`config.mk`:
```
export PLATFORM = ihp-sg13g2
export DESIGN_NAME = ctl_que_fetch
export DESIGN_NICKNAME = d
export VERILOG_FILES = /design/src/rtl/ctl_que_fetch.sv
export SDC_FILE = /design/constraint.sdc
export NUM_CORES = 1
export LEC_CHECK = 0
export ABC_CLOCK_PERIOD_IN_PS = 3100
export BUFFER_PORTS_ARGS = -buffer_cell sg13g2_buf_2
export CORE_MARGIN = 24
export CORE_UTILIZATION = 56
export DETAILED_ROUTE_END_ITERATION = 16
export PLACE_DENSITY = 0.82
export SLEW_MARGIN = 20
export SYNTH_ARGS = -nofsm -noshare
export SYNTH_HDL_FRONTEND = slang
export SYNTH_SLANG_ARGS = --single-unit
```
`constraint.sdc`:
```
create_clock -name clk -period 3.1 [get_ports clk]
set_input_delay 0 -clock clk [delete_from_list [all_inputs] [get_ports clk]]
set_output_delay 0 -clock clk [all_outputs]
set_load 0.005 [all_outputs]
```
`src/rtl/ctl_que_fetch.sv`:
```
// Control-queue fetcher: walks a circular queue of 8-byte command entries, polls invalid
// entries and forwards valid ones to the units. Optional macro: CTLQ_SEQ_CHK_EN (sequence check).
module ctl_que_fetch #(
    parameter int unsigned POLL_DLY = 16
) (
    input  logic        clk,
    input  logic        reset,
    input  logic        start,
    input  logic [47:0] ctlQueBase,
    input  logic [15:0] ctlQueWidth,
    output logic        busy,
    output logic        mem_rd_req_vld,
    output logic [47:0] mem_rd_req_addr,
    input  logic        mem_rd_req_rdy,
    input  logic        mem_rd_rsp_vld,
    input  logic [63:0] mem_rd_rsp_data,
    output logic        cmd_vld,
    output logic [63:0] cmd_data,
    input  logic        cmd_rdy
);

    localparam int unsigned ADDR_W = 48;
    localparam int unsigned DATA_W = 64;
    localparam int unsigned IDX_W  = 22;
    localparam int unsigned SEQ_W  = 14;
    localparam int unsigned CNT_W  = 8;

    typedef enum logic [2:0] {
        S_IDLE,
        S_REQ,
        S_WAIT,
        S_OUT,
        S_POLL
    } state_e;

    state_e              state_q, state_d;
    logic [ADDR_W-1:0]   base_q, base_d;
    logic [IDX_W-1:0]    mask_q, mask_d;
    logic [IDX_W-1:0]    idx_q, idx_d;
    logic [SEQ_W-1:0]    seq_q, seq_d;
    logic [CNT_W-1:0]    cnt_q, cnt_d;
    logic [DATA_W-1:0]   data_q, data_d;
    logic [ADDR_W-1:0]   addr_q, addr_d;
    logic                busy_q, req_vld_q, cmd_vld_q;

    logic [15:0]         shamt_c;
    logic [IDX_W:0]      mask_full_c;
    logic                entry_ok_c;
    logic                entry_halt_c;

    // Index mask covers 2^(width-3) entries of 8 bytes each.
    assign shamt_c     = ctlQueWidth - 16'd3;
    assign mask_full_c = ((IDX_W+1)'(1) << shamt_c) - (IDX_W+1)'(1);

`ifdef CTLQ_SEQ_CHK_EN
    assign entry_ok_c = mem_rd_rsp_data[63] && (mem_rd_rsp_data[61:48] == seq_q);
`else
    assign entry_ok_c = mem_rd_rsp_data[63];
`endif
    assign entry_halt_c = mem_rd_rsp_data[62];

    // Next-state and datapath updates.
    always_comb begin
        state_d = state_q;
        base_d  = base_q;
        mask_d  = mask_q;
        idx_d   = idx_q;
        seq_d   = seq_q;
        cnt_d   = cnt_q;
        data_d  = data_q;
        case (state_q)
            S_IDLE: begin
                if (start) begin
                    base_d  = ctlQueBase;
                    mask_d  = mask_full_c[IDX_W-1:0];
                    idx_d   = '0;
                    seq_d   = '0;
                    state_d = S_REQ;
                end
            end
            S_REQ: begin
                if (mem_rd_req_rdy) begin
                    state_d = S_WAIT;
                end
            end
            S_WAIT: begin
                if (mem_rd_rsp_vld) begin
                    if (!entry_ok_c) begin
                        cnt_d   = '0;
                        state_d = S_POLL;
                    end else if (entry_halt_c) begin
                        state_d = S_IDLE;
                    end else begin
                        data_d  = mem_rd_rsp_data;
                        state_d = S_OUT;
                    end
                end
            end
            S_POLL: begin
                if (cnt_q == CNT_W'(POLL_DLY - 1)) begin
                    state_d = S_REQ;
                end else begin
                    cnt_d = cnt_q + CNT_W'(1);
                end
            end
            S_OUT: begin
                if (cmd_rdy) begin
                    idx_d   = (idx_q + IDX_W'(1)) & mask_q;
                    seq_d   = seq_q + SEQ_W'(1);
                    state_d = S_REQ;
                end
            end
            default: begin
                state_d = S_IDLE;
            end
        endcase
        addr_d = base_d + ADDR_W'({idx_d, 3'b000});
    end

    // Outputs are registered from the next state so they line up with the state register.
    always_ff @(posedge clk) begin
        if (reset) begin
            state_q   <= S_IDLE;
            base_q    <= '0;
            mask_q    <= '0;
            idx_q     <= '0;
            seq_q     <= '0;
            cnt_q     <= '0;
            data_q    <= '0;
            addr_q    <= '0;
            busy_q    <= 1'b0;
            req_vld_q <= 1'b0;
            cmd_vld_q <= 1'b0;
        end else begin
            state_q   <= state_d;
            base_q    <= base_d;
            mask_q    <= mask_d;
            idx_q     <= idx_d;
            seq_q     <= seq_d;
            cnt_q     <= cnt_d;
            data_q    <= data_d;
            addr_q    <= addr_d;
            busy_q    <= (state_d != S_IDLE);
            req_vld_q <= (state_d == S_REQ);
            cmd_vld_q <= (state_d == S_OUT);
        end
    end

    assign busy            = busy_q;
    assign mem_rd_req_vld  = req_vld_q;
    assign mem_rd_req_addr = addr_q;
    assign cmd_vld         = cmd_vld_q;
    assign cmd_data        = data_q;

endmodule

```
==> Word-level counts from Yosys, hierarchy flattened <==
Index checks and enable logic that the tools add are counted.
{ "word_totals": {"reg_bits": 217, "latchBits": 0, "mem_bits_rw": 0, "rom_bits": 0, "input_bits": 134, "out_inout_bits": 115, "elab_cells": 51, "n_memories": 0} }
{ "op_classes": {"add_sub_neg": 5, "n_mul": 0, "div_mod_pow": 0, "magnitude_cmp": 0, "eq_ne": 10, "shifts": 1, "n_mux": 17, "bitwise": 2, "reduce_logical": 6} }
{ "op_table": {"columns": ["cell", "n"], "rows": [
  ["48-bit two-way mux", 2],
  ["48-bit by 25-bit adder with 48-bit output", 1],
  ["22-bit two-way mux", 2],
  ["22-bit case mux with 2 select lines", 1],
  ["8-bit two-way mux", 3],
  ["22-bit by 1-bit adder with 22-bit output, second input constant", 1],
  ["22-bit bitwise AND", 1],
  ["1-bit by 16-bit << shifter with 22-bit output, first input constant", 1],
  ["22-bit by 2-bit subtractor with 22-bit output, second input constant", 1],
  ["3-bit two-way mux", 6],
  ["8-bit case mux with 2 select lines", 1],
  ["16-bit by 2-bit subtractor with 16-bit output, second input constant", 1],
  ["3-bit case mux with 5 select lines", 1],
  ["3-bit by 2-bit == test with 1-bit output, second input constant", 3],
  ["8-bit by 1-bit adder with 8-bit output, second input constant", 1],
  ["8-bit by 4-bit == test with 1-bit output, second input constant", 1],
  ["4-bit AND reduction", 2],
  ["3-bit by 1-bit == test with 1-bit output, second input constant", 2],
  ["2-bit inequality test, second input constant", 3],
  ["3-bit == test, second input constant", 1],
  ["3-bit logical NOT", 1],
  ["3-bit nonzero test", 1],
  ["2-bit two-way mux", 1],
  ["2-bit AND reduction", 1],
  ["2 further kinds", 2]
]} }

==> Logic depth before layout (Yosys ltp) <==
Gate-level depths: netlist of run 1.
{ "depth": {"depth_word": 5, "depth_mapped": 19, "ltp_nobuf": 13} }

==> Least setup slack after synthesis of run 1 <==
Ideal clock, no wire load.
{ "synth_path": {"path_type": "register to register", "start": "reg idx_q[2]", "end": "reg addr_q[47], in the netlist mem_rd_req_addr[47]", "arrival_ps": 2371, "t_required_ps": 2978, "slack_ps": 607, "path_stages_with_launch": 17, "path_cell_list": "dfrbpq_1 > buf_16 > nand4_1 > buf_4 > nor4_2 > nand4_1 > buf_4 > nor4_2 > mux2_2 > nand2_2 > xnor2_1 > or3_1 > nor3_2 > a21o_2 > nand3_1 > nor3_1 > mux2_1"} }
{ "synth_between": {"elab_chain_cells": 5} }
{ "synth_lines": {"columns": ["element", "line", "source"], "rows": [
  ["start, declared", "39", "logic [IDX_W-1:0] idx_q, idx_d;"],
  ["start signal, assigned", "138", "idx_q <= idx_d;"],
  ["22-bit by 1-bit adder with 22-bit output", "108", "idx_d = (idx_q + IDX_W'(1)) & mask_q;"],
  ["22-bit bitwise AND", "108", null],
  ["22-bit two-way mux", "107", "if (cmd_rdy) begin"],
  ["22-bit case mux with 2 select lines *", "71", "case (state_q)"],
  ["48-bit by 25-bit adder with 48-bit output *", "117", "addr_d = base_d + ADDR_W'({idx_d, 3'b000});"],
  ["end signal, assigned", "142", "addr_q <= addr_d;"],
  ["end, declared", "43", "logic [ADDR_W-1:0] addr_q, addr_d;"]
]} }
Mark *: on every way between the ends. The rest lies on a longest branch, timed or not.
A chain may end at the register's enable or synchronous reset.

==> Worst setup path after layout of run 1 <==
{ "layout_path": {"start": "reg state_q[1]", "end": "reg addr_q[47], in the netlist mem_rd_req_addr[47]"} }
{ "layout_between": {"elab_chain_cells": 3} }
{ "layout_lines": {"columns": ["element", "line", "source"], "rows": [
  ["start, declared", "36", "state_e state_q, state_d;"],
  ["start signal, assigned", "135", "state_q <= state_d;"],
  ["3-bit by 2-bit == test with 1-bit output or 3-bit logical NOT (tied branches)", "71", null],
  ["22-bit case mux with 2 select lines or 48-bit two-way mux (tied branches)", "71", null],
  ["48-bit by 25-bit adder with 48-bit output *", "117", null]
]} }
Marked as above.

==> results of run 1 <==
critical path: stages (launching register included):
cell	delay, ns
dfrbpq_2	0.22
buf_4	0.12
nand3b_1	0.19
buf_4	0.15
buf_2	0.10
buf_1	0.14
buf_1	0.14
nor4_1	0.15
a221oi_1	0.11
buf_1	0.12
nand2_2	0.05
nor2_1	0.07
o21ai_1	0.10
a21oi_1	0.12
nand4_1	0.09
and4_1	0.22
a21o_2	0.17
nand3_1	0.17
nor3_1	0.17
mux2_1	0.20
cell families after synthesis:
family / count (synthesis) / share of synthesized area
DFF: 214 / 0.494
AOI/OAI and AO/OA: 280 / 0.132
muxes: 31 / 0.0268
and+or+nand+nor: 618 / 0.249
xor gates and xnor gates: 54 / 0.0369
buffers and inverters: 155 / 0.0606
other: 2 / 0.000684
worst max path at each step:
stage,startpoint,to,slack [ns],depth (start not counted)
6_report,state_q[1],mem_rd_req_addr[47],0.16,19
5_1_grt,idx_q[3],mem_rd_req_addr[47],0.003,16
4_1_cts,idx_q[3],mem_rd_req_addr[47],0.14,15
3_5_place_dp,state_q[1],mem_rd_req_addr[47],0.18,17
3_3_place_gp,state_q[1],mem_rd_req_addr[42],0.30,17
2_1_floorplan,idx_q[2],mem_rd_req_addr[47],0.61,16
routing by layer:
| metal | share of wire | wire length (um) |
|---|---|---|
| Metal2 | 0.53 | 28300 |
| Metal3 | 0.41 | 22200 |
| Metal4 | 0.063 | 3390 |
| Metal5 | 0.00011 | 6 |
sequential cells by signal, indices dropped and copies added, names as in the netlist:
name / flops
cnt_q: 8
idx_q: 22
base_q: 48
busy: 1
cmd_vld: 1
cmd_data: 63
state_q: 3
mem_rd_req_vld: 1
mask_q: 22
mem_rd_req_addr: 45
power by group through the flow:
stage / Combinational (mW) / Sequential [mW] / Clock [mW]
2_1_floorplan: 0.320 / 3.94 / 0
5_1_grt: 0.665 / 3.93 / 2.33
6_report: 0.605 / 3.92 / 2.23
3_5_place_dp: 0.514 / 3.95 / 0
3_3_place_gp: 0.501 / 3.95 / 0
4_1_cts: 0.588 / 3.92 / 2.23
cell usage in the layout, fill, tap and decap left out, types with 4 or more instances in the layout:
master           n
a21o_1          17
a21oi_1        167
a221oi_1        24
a22oi_1         25
and2_1          56
and3_1          13
buf_1          107
buf_16          28
buf_2          254
buf_8            7
dfrbpq_1       213
dlygate4sd3_1   89
inv_1           49
mux2_1          28
nand2_1        213
nand2b_1        19
nand3_1         41
nand3b_1        15
nand4_1         18
nor2_1         127
nor2b_1         24
nor3_1          37
nor4_1          15
nor4_2           4
o21ai_1         43
or2_1           13
or3_1            8
or4_1            4
tiehi          214
xnor2_1         36
xor2_1          18
what timing repair did:
item	in CTS	in global routing
hold endpoints to repair	91	0
setup buffers	0	10
hold buffers	89	0
resized for setup	0	8
endpoints found under the setup margin	0	24
cell type report:
cell class	instances	area, um^2
Sequential cell	214	10500
Fill cell	1540	8960
Clock buffer	33	1390
Timing Repair Buffer	454	4610
Tie cell	215	1560
Inverter	51	281
Clock inverter	1	7.26
Multi-Input combinational cell	983	9450
==> summary.txt, run 1 <==
Floorplan
  • Floorplan die width: between 200 and 250 um
  • IO Count: approximately 250
  • Initial standard-cell utilization of the core: 0.577
  • Num rows: 50
  • Die footprint: 58900 um^2
  • Inserted tap cell count: 0
  • Area inside the core boundary: 36700 um^2
  • Vertical extent of the die: 243 um

Place
  • Post-Place Cell Area: roughly 25000 um^2
  • Total half-perimeter wirelength after legalization and detailed placement: 39000 um
  • Count of placed standard cells including taps: approximately 1800
  • Pre-CTS setup slack: 0.180 ns
  • Number of buffers added on ports: 247
  • Final weighted congestion of routability-driven global placement: between 0.6 and 0.7

Timing
  • Unrepaired setup endpoints after global routing: no
  • Setup-violating endpoint count in the final report: 0
  • Worst slew margin relative to its limit: 0.816
  • Slew at the pin closest to its max-slew limit: 0.461 ns
  • Final Worst Setup Slack: 0.157 ns
  • Fmax: around 0.34 GHz
  • Clock tree skew after final layout: 0.0199 ns
  • Number of pins with negative max-slew slack in the final report: 0
  • Fin crit period: 2.94 ns
  • Setup total negative slack: 0 ns
  • Worst Hold Margin: 0.0193 ns
  • Max-fanout violation count: 0
  • Number of hold violations in the final report: 0
  • Fraction of the cycle the final worst path needs: 0.949

Global route
  • Via count of the first global-routing pass: 11300
  • Metal3 track demand over resource in global routing: 0.170
  • Largest net degree at the start of global routing: 9
  • Metal4 GRT Util: 0.00823
  • Overall routing resource usage: 0.118
  • Global-route Metal2 utilization: 0.310
  • Overflow left after global routing: 0
  • Wire length of the first global-routing pass: slightly above 80000 um
  • Number of antenna violations at the first check in global routing: 0
  • Layer carrying the most global-route usage: Metal2

Pwr
  • PwrDens: 243 nW/um^2
  • Tot Pwr: about 6.8 mW
  • Switching power: between 1 and 1.5 mW
  • Internal power: 5.59 mW
  • Sw Share: 0.174
  • Share of power burned in the clock network: 0.330
  • Combinational fraction of design power: 0.090
  • Largest vdd supply drop: 7.71 mV
  • Sequential fraction of design power: 0.580
  • Leak pwr: 760 nW

Route
  • Total number of vias: 11500
  • DRC: 0
  • Vias per inst: a little under 6
  • Total wire length: 53900 um
  • Initial DRC Count: 939
  • Count of TritonRoute iterations in the first routing pass: 5
  • Wire length per cell after detailed routing: between 20 and 30 um
  • Antenna-violating nets left: 0

Logic synthesis
  • Post-Synthesis Mean Instance Area: 15.7 um^2
  • Gate count after technology mapping: roughly 1400
  • Largest cells by area after synthesis: dfrbpq_1 (49%), nand2_1 (7.3%), a21oi_1 (7.2%)
  • Distinct cell type count after synthesis: 40
  • Mapped cell area: ~21000 um^2
  • Synthesis-stage register bit count: between 200 and 250
  • Warnings from Yosys: 1
  • Proportion of synthesized chip area in sequential cells: 0.494
  • Top-area cell type share of the netlist area: 0.494
  • Primary flip-flop cell chosen by synthesis mapping: dfrbpq_1
  • Cell taking the most area after synthesis: dfrbpq_1
  • Top cells by count, synth: dfrbpq_1 (214), nand2_1 (214), a21oi_1 (168), nor2_1 (128), buf_1 (77)

Clock network
  • Number of clock buffers inserted by TritonCTS: 32
  • H-tree Lvls: 2
  • CTS tree: built
  • CTS Buffer Depth: 3
  • Clock latency reported for the late side of the worst-skew pair: just over 0.3 ns
  • Clk pin slew, worst setup/hold paths: about 0.03 ns
  • Clk root buf: buf_8
  • Clock Sinks: 214

Critical path
  • Crit-path max FO: 8
  • Critical R2R Launch: state_q[1]
  • Launching element type of the critical path: register
  • Terminus of the critical flop-to-flop path: mem_rd_req_addr[47]
  • WP data arrival: 3.12 ns
  • Length in cells of the worst reg-to-reg path: 19
  • Setup CP Type: reg -> reg
  • Flop-to-flop setup slack: around 0.16 ns
  • Worst endpoint required time: about 3.3 ns
  • Category of the worst setup path capture point: register

Finish
  • Post-route core utilization: 0.756
  • Antenna fix cells: 0
  • Share of post-route cells with drive strength above 1: 0.161
  • Final instance count without filler cells: 1951
  • Synthesis-to-layout area growth: 31.0%
  • Final nets: 2085
  • Final design area excluding fillers: 27800 um^2

Worst hold path
  • Endpoint of the worst hold-timing path: mask_q[0]
  • Instance count along the most critical hold path: 3
  • Class of the tightest hold or removal check: in -> reg
  • HP Start: ctlQueWidth[3]

Outcome
  • Result of the run: finished clean

Job
  • Max capacitance violation total: 0
Power figures use the tool's default switching activity.
==> inputs of run 2 (changes only) <==
--- a/config.mk
+++ b/config.mk
@@ -11,6 +11,7 @@
 export CORE_UTILIZATION = 56
 export DETAILED_ROUTE_END_ITERATION = 16
 export PLACE_DENSITY = 0.82
+export SETUP_SLACK_MARGIN = 0.5
 export SLEW_MARGIN = 20
 export SYNTH_ARGS = -nofsm -noshare
 export SYNTH_HDL_FRONTEND = slang
==> run 2 against run 1 <==
Against the previous run: largest cell class unchanged; critical path depth up 1; clock power hardly changed; setup slack better by 0.15 ns; register-to-register slack better by 0.15 ns; design area increased by 4.4%; non-clock buffer count is 118 higher; die area did not move.
==> summary.txt, run 2 (same netlist as run 1, synthesis figures left out) <==
Timing
  • Fraction of the cycle the final worst path needs: 0.900 (-0.0491)
  • Setup total negative slack: 0 ns (unchanged)
  • Setup-violating endpoint count in the final report: 0 (unchanged)
  • Fin crit period: 2.79 ns (-0.152 ns)
  • Unrepaired setup endpoints after global routing: yes
  • Max-fanout violation count: 0 (unchanged)
  • Final Worst Setup Slack: 0.310 ns (+0.152 ns)
  • Slew at the pin closest to its max-slew limit: 0.338 ns (-0.123 ns)
  • Worst Hold Margin: 0.0182 ns (-0.00100 ns)
  • Clock tree skew after final layout: 0.0181 ns (-0.00184 ns)
  • Number of hold violations in the final report: 0 (unchanged)
  • Fmax: 0.358 GHz (+5.5%)
  • Worst slew margin relative to its limit: 0.865 (+0.0492)
  • Number of pins with negative max-slew slack in the final report: 0 (unchanged)

Route
  • Initial DRC Count: 1033 (+10%)
  • Total number of vias: 12400 (+7.6%)
  • Total wire length: 56900 um (+5.4%)
  • DRC: 0 (unchanged)
  • Count of TritonRoute iterations in the first routing pass: 5 (unchanged)
  • Wire length per cell after detailed routing: 27.5 um (-0.58%)
  • Metal4 Wirelength: 4720 um (+39%)
  • Detailed-routed wire length on Metal3: 22900 um (+3.2%)
  • Detailed-routing wirelength on Metal2: 29200 um (+3.0%)
  • Antenna-violating nets left: 0 (unchanged)
  • Vias per inst: 5.98 (+1.5%)

Finish
  • Commonest non-fill, non-tap cell in the layout: buf_2
  • Top library cells by usage in the layout, fill and taps aside: buf_2 (279), tiehi (214), nand2_1 (210)
  • Final nets: 2203 (+5.7%)
  • Synthesis-to-layout area growth: 36.7%
  • Final-layout fill cell count: 1447 (-6.0%)
  • Reg area: 10500 um^2 (about the same)
  • Share of post-route cells with drive strength above 1: 0.190 (+0.0295)
  • Antenna fix cells: 0 (unchanged)
  • Final design area excluding fillers: 29000 um^2 (+4.4%)
  • Area of the multi-input gates: 9730 um^2 (+3.0%)
  • Flip-flop count of the largest register after layout: 63 (unchanged)

Place
  • Total half-perimeter wirelength after legalization and detailed placement: 39000 um (unchanged)
  • Pre-CTS setup slack: 0.180 ns (unchanged)
  • Number of buffers added on ports: 247 (unchanged)
  • Final weighted congestion of routability-driven global placement: 0.627 (unchanged)
  • Post-Place Cell Area: 24800 um^2 (unchanged)

Critical path
  • Setup CP Type: reg -> reg
  • Launching element type of the critical path: register
  • Worst path buffer plus inverter count: 7 (+1)
  • Category of the worst setup path capture point: register
  • Crit-path max FO: 4 (-4)
  • Worst path max stage delay: 0.23 ns (about the same)
  • List of cells traversed by the critical path: nand4_1 -> buf_1 -> or4_1 -> nor4_2 -> nand4_1 -> buf_1 -> buf_2 -> buf_1 -> buf_1 -> buf_2 -> nor3_2 -> o21ai_1 -> a221oi_1 -> nor3_1 -> a21o_1 -> a21o_2 -> nand3_1 -> buf_1 -> and2_1 -> nor3_2
  • Worst endpoint required time: 3.27 ns (about the same)
  • WP data arrival: 2.96 ns (-0.16 ns)
  • Most common cell type on the critical path: buf_1
  • Top cell family by delay on the critical path: simple AND/OR/NAND/NOR gates
  • Slowest library cell on the worst path: or4_1

Floorplan
  • Inserted tap cell count: 0 (unchanged)
  • Die footprint: 58900 um^2 (unchanged)
  • Vertical extent of the die: 243 um (unchanged)
  • IO Count: 249 (unchanged)
  • Area inside the core boundary: 36700 um^2 (unchanged)
  • Initial standard-cell utilization of the core: 0.577 (unchanged)
  • Num rows: 50 (unchanged)
  • Floorplan die width: 243 um (unchanged)

Clock network
  • Clk root buf: buf_8
  • Clock Sinks: 214 (unchanged)
  • Clk pin slew, worst setup/hold paths: 0.03 ns (about the same)
  • Number of clock buffers inserted by TritonCTS: 32 (unchanged)
  • H-tree Lvls: 2 (unchanged)
  • Clock latency reported for the late side of the worst-skew pair: 0.31 ns (about the same)
  • CTS Buffer Depth: 3 (unchanged)
  • CTS tree: built

Pwr
  • Leak pwr: 702 nW (-7.7%)
  • Largest vdd supply drop: 7.65 mV (-0.77%)
  • PwrDens: 234 nW/um^2 (-3.8%)
  • Tot Pwr: 6.79 mW (+0.43%)

Outcome
  • Result of the run: finished clean

Global route
  • Overall routing resource usage: 0.122 (+0.00364)
  • Largest net degree at the start of global routing: 9 (unchanged)
  • Via count of the first global-routing pass: 11800 (+4.0%)
  • Number of antenna violations at the first check in global routing: 0 (unchanged)
  • Wire length of the first global-routing pass: 84400 um (+3.6%)
  • Overflow left after global routing: 0 (unchanged)

Job
  • Max capacitance violation total: 0 (unchanged)

Worst hold path
  • Class of the tightest hold or removal check: in -> reg
[run 2: stage by stage]
stage / cells / utilization
after CTS: 2024 / 0.774
after floorplan: 1567 / -
after detailed placement: 1818 / 0.676
after global routing: 2069 / 0.789
after global placement: 1818 / 0.676
final: 2069 / 0.789
[run 2: repair_timing]
action / CTS / global route
pin swaps: 42 / 54
setup buffers: 87 / 45
hold buffers: 85 / 0
hold endpoints to repair: 87 / 0
gates resized for setup: 35 / 48
endpoints found under the setup margin: 30 / 34
[run 2: power breakdown]
| part | internal, mW | switching (mW) |
|---|---|---|
| registers | 3.89 | 0.0341 |
| clock network | 1.42 | 0.809 |
| logic | 0.283 | 0.349 |
| total | 5.60 | 1.19 |
[run 2: final cells by class]
| class | count | area share |
|---|---|---|
| Inverter | 51 | 0.00970 |
| Clock inverter | 1 | 0.000250 |
| Tie cell | 215 | 0.0538 |
| Multi-Input combinational cell | 983 | 0.336 |
| Timing Repair Buffer | 572 | 0.191 |
| Sequential cell | 214 | 0.362 |
| Clock buffer | 33 | 0.0479 |
[run 2: per-layer routing]
| metal | part of all wire | GRT usage | up-vias |
|---|---|---|---|
| Metal1 | - | - | 5972 |
| Metal2 | 0.51 | 0.320 | 5604 |
| Metal3 | 0.40 | 0.174 | 770 |
| Metal4 | 0.083 | 0.0107 | 18 |
| Metal5 | 0.0011 | 0 | - |
[run 2: final timing paths]
path                        from                  end  slack, ns  cells past startpoint
setup / recovery        idx_q[3]  mem_rd_req_addr[45]       0.31                     20
hold / removal    ctlQueWidth[3]            mask_q[0]       0.02                      3
setup reg to reg        idx_q[3]  mem_rd_req_addr[45]       0.31                     20
hold reg to reg       mask_q[21]           mask_q[21]       0.30                      2
[run 2: tightest hold or removal path: cells and delay by family]
| family | cells | cell delay, ns |
|---|---|---|
| AOI/OAI and AO/OA | 1 | 0.08 |
| buffers and inverters | 1 | 0.09 |
| and+or+nand+nor | 1 | 0.09 |
==> inputs of run 3 (changes only) <==
--- a/config.mk
+++ b/config.mk
@@ -10,6 +10,7 @@
 export CORE_MARGIN = 24
 export CORE_UTILIZATION = 56
 export DETAILED_ROUTE_END_ITERATION = 16
+export HOLD_SLACK_MARGIN = 0.02
 export PLACE_DENSITY = 0.82
 export SETUP_SLACK_MARGIN = 0.5
 export SLEW_MARGIN = 20
==> run 3 against run 2 <==
Against the previous run: sequential power about the same; sequential share of layout area is 0.41 points lower; via count up 1.4%; critical path depth stayed put; hold slack gained 0.017 ns; wire length increased by 1.2%; total power increased by 0.19%; sequential cell count unchanged; first-iteration DRC count is 5.1% higher; clock skew is 0.00097 ns lower; clock-buffer cell count is the same.
==> summary.txt, run 3 (same netlist as run 1, synthesis figures left out) <==
Floorplan
  • Die footprint: 58900 um^2 (unchanged)
  • Inserted tap cell count: 0 (unchanged)
  • Vertical extent of the die: 243 um (unchanged)
  • Area inside the core boundary: 36700 um^2 (unchanged)
  • Floorplan die width: 243 um (unchanged)
  • IO Count: 249 (unchanged)
  • Initial standard-cell utilization of the core: 0.577 (unchanged)
  • Num rows: 50 (unchanged)

Pwr
  • Largest vdd supply drop: 7.65 mV (about the same)
  • Leak pwr: 694 nW (-1.1%)
  • PwrDens: 232 nW/um^2 (-0.95%)
  • Tot Pwr: 6.80 mW (+0.19%)

Timing
  • Worst slew margin relative to its limit: 0.862 (-0.00339)
  • Setup total negative slack: 0 ns (unchanged)
  • Fraction of the cycle the final worst path needs: 0.904 (+0.00434)
  • Fin crit period: 2.80 ns (+0.0134 ns)
  • Max-fanout violation count: 0 (unchanged)
  • Number of hold violations in the final report: 0 (unchanged)
  • Clock tree skew after final layout: 0.0171 ns (-0.000970 ns)
  • Setup-violating endpoint count in the final report: 0 (unchanged)
  • Number of pins with negative max-slew slack in the final report: 0 (unchanged)
  • Fmax: 0.357 GHz (-0.48%)
  • Unrepaired setup endpoints after global routing: yes
  • Slew at the pin closest to its max-slew limit: 0.346 ns (+0.00849 ns)

Critical path
  • Setup CP Type: reg -> reg
  • Worst endpoint required time: 3.27 ns (about the same)
  • Category of the worst setup path capture point: register
  • Crit-path max FO: 4 (unchanged)
  • Launching element type of the critical path: register
  • WP data arrival: 2.97 ns (about the same)

Clock network
  • Clk root buf: buf_8
  • H-tree Lvls: 2 (unchanged)
  • CTS tree: built
  • Clock Sinks: 214 (unchanged)
  • Clock latency reported for the late side of the worst-skew pair: 0.31 ns (about the same)
  • CTS Buffer Depth: 3 (unchanged)
  • Number of clock buffers inserted by TritonCTS: 32 (unchanged)
  • Clk pin slew, worst setup/hold paths: 0.03 ns (about the same)

Place
  • Count of placed standard cells including taps: 1818 (unchanged)
  • Post-Place Cell Area: 24800 um^2 (unchanged)
  • Final weighted congestion of routability-driven global placement: 0.627 (unchanged)
  • Total half-perimeter wirelength after legalization and detailed placement: 39000 um (unchanged)
  • Number of buffers added on ports: 247 (unchanged)

Worst hold path
  • Class of the tightest hold or removal check: in -> reg

Global route
  • Number of antenna violations at the first check in global routing: 0 (unchanged)
  • Via count of the first global-routing pass: 11800 (+0.37%)
  • Wire length of the first global-routing pass: 85100 um (+0.82%)
  • Overall routing resource usage: 0.123 (+0.000984)
  • Largest net degree at the start of global routing: 9 (unchanged)
  • Overflow left after global routing: 0 (unchanged)

Route
  • Detailed-routed wire length on Metal3: 23300 um (+1.6%)
  • Total wire length: 57600 um (+1.2%)
  • Vias per inst: 5.99 (+0.26%)
  • Detailed-routing wirelength on Metal2: 29500 um (+1.3%)
  • Antenna-violating nets left: 0 (unchanged)
  • Initial DRC Count: 1086 (+5.1%)
  • Metal4 Wirelength: 4700 um (-0.44%)
  • Wire length per cell after detailed routing: 27.5 um (+0.13%)
  • DRC: 0 (unchanged)
  • Total number of vias: 12500 (+1.4%)
  • Count of TritonRoute iterations in the first routing pass: 5 (unchanged)

Finish
  • Share of post-route cells with drive strength above 1: 0.192 (+0.00173)
  • Final nets: 2226 (+1.0%)
  • Final design area excluding fillers: 29300 um^2 (+1.2%)
  • Flip-flop count of the largest register after layout: 63 (unchanged)
  • Final instance count without filler cells: 2092 (+1.1%)
  • Top library cells by usage in the layout, fill and taps aside: buf_2 (278), tiehi (214), buf_1 (211)
  • Antenna fix cells: 0 (unchanged)
  • Commonest non-fill, non-tap cell in the layout: buf_2
  • Synthesis-to-layout area growth: 38.2%

Outcome
  • Result of the run: finished clean

Job
  • Max capacitance violation total: 0 (unchanged)
-- run 3: changes by cell type in the layout (fill, tap and decap cells not counted), sizes merged --
cell and delta:
dlygate4sd3 +11, buf +12
-- run 3: path summary, 6_finish.rpt --
path | from | endpoint | slack (ns) | cells past startpoint
hold / removal | ctlQueBase[6] | base_q[6] | 0.04 | 4
hold reg to reg | cmd_data[55] | cmd_data[55] | 0.30 | 2
setup reg to reg | idx_q[3] | mem_rd_req_addr[33] | 0.30 | 20
setup / recovery | idx_q[3] | mem_rd_req_addr[33] | 0.30 | 20
-- run 3: area by class of cell --
cell class | count | area (um^2)
Sequential cell | 214 | 10500
Multi-Input combinational cell | 983 | 9770
Fill cell | 1391 | 7420
Timing Repair Buffer | 595 | 5820
Tie cell | 215 | 1560
Clock buffer | 33 | 1390
Inverter | 51 | 281
Clock inverter | 1 | 7.26
-- run 3: per-stage QoR --
stage	hold slack, ns	util	setup slack, ns
final	0.0356	0.798	0.296
after floorplan	0.101	-	0.607
after detailed placement	0.176	0.676	0.180
after global routing	0.0279	0.798	0.170
after global placement	0.171	0.676	0.303
after CTS	0.0202	0.779	0.480
-- run 3: worst max-delay path, cell delays in order (launching register included) --
cell and delay (ns):
dfrbpq_2 0.20, nand4_1 0.21, buf_1 0.12, or4_1 0.23, nor4_2 0.14, nand4_1 0.15, buf_1 0.11, buf_2 0.08
buf_1 0.07, buf_1 0.06, buf_2 0.07, nor3_2 0.11, o21ai_1 0.18, a221oi_1 0.20, nor3_1 0.07, a21o_1 0.14
a21o_2 0.17, nand3_1 0.10, buf_2 0.12, o21ai_1 0.06, a21oi_1 0.08
-- run 3: routing by layer --
layer	track usage	vias up	share of wire
Metal5	0	-	0.00069
Metal4	0.0100	11	0.082
Metal3	0.174	757	0.40
Metal2	0.324	5741	0.51
Metal1	-	6025	-
-- run 3: repair_timing --
| action | in CTS | in global routing |
|---|---|---|
| endpoints found under the setup margin | 30 | 34 |
| hold buffers | 96 | 0 |
| gates resized for setup | 35 | 58 |
| setup buffers | 87 | 57 |
| hold endpoints to repair | 98 | 0 |
| pin swaps | 42 | 69 |
-- run 3: power by group --
part	internal [mW]	switching, mW
logic	0.292	0.355
registers	3.89	0.0346
clock network	1.42	0.806
total	5.61	1.20
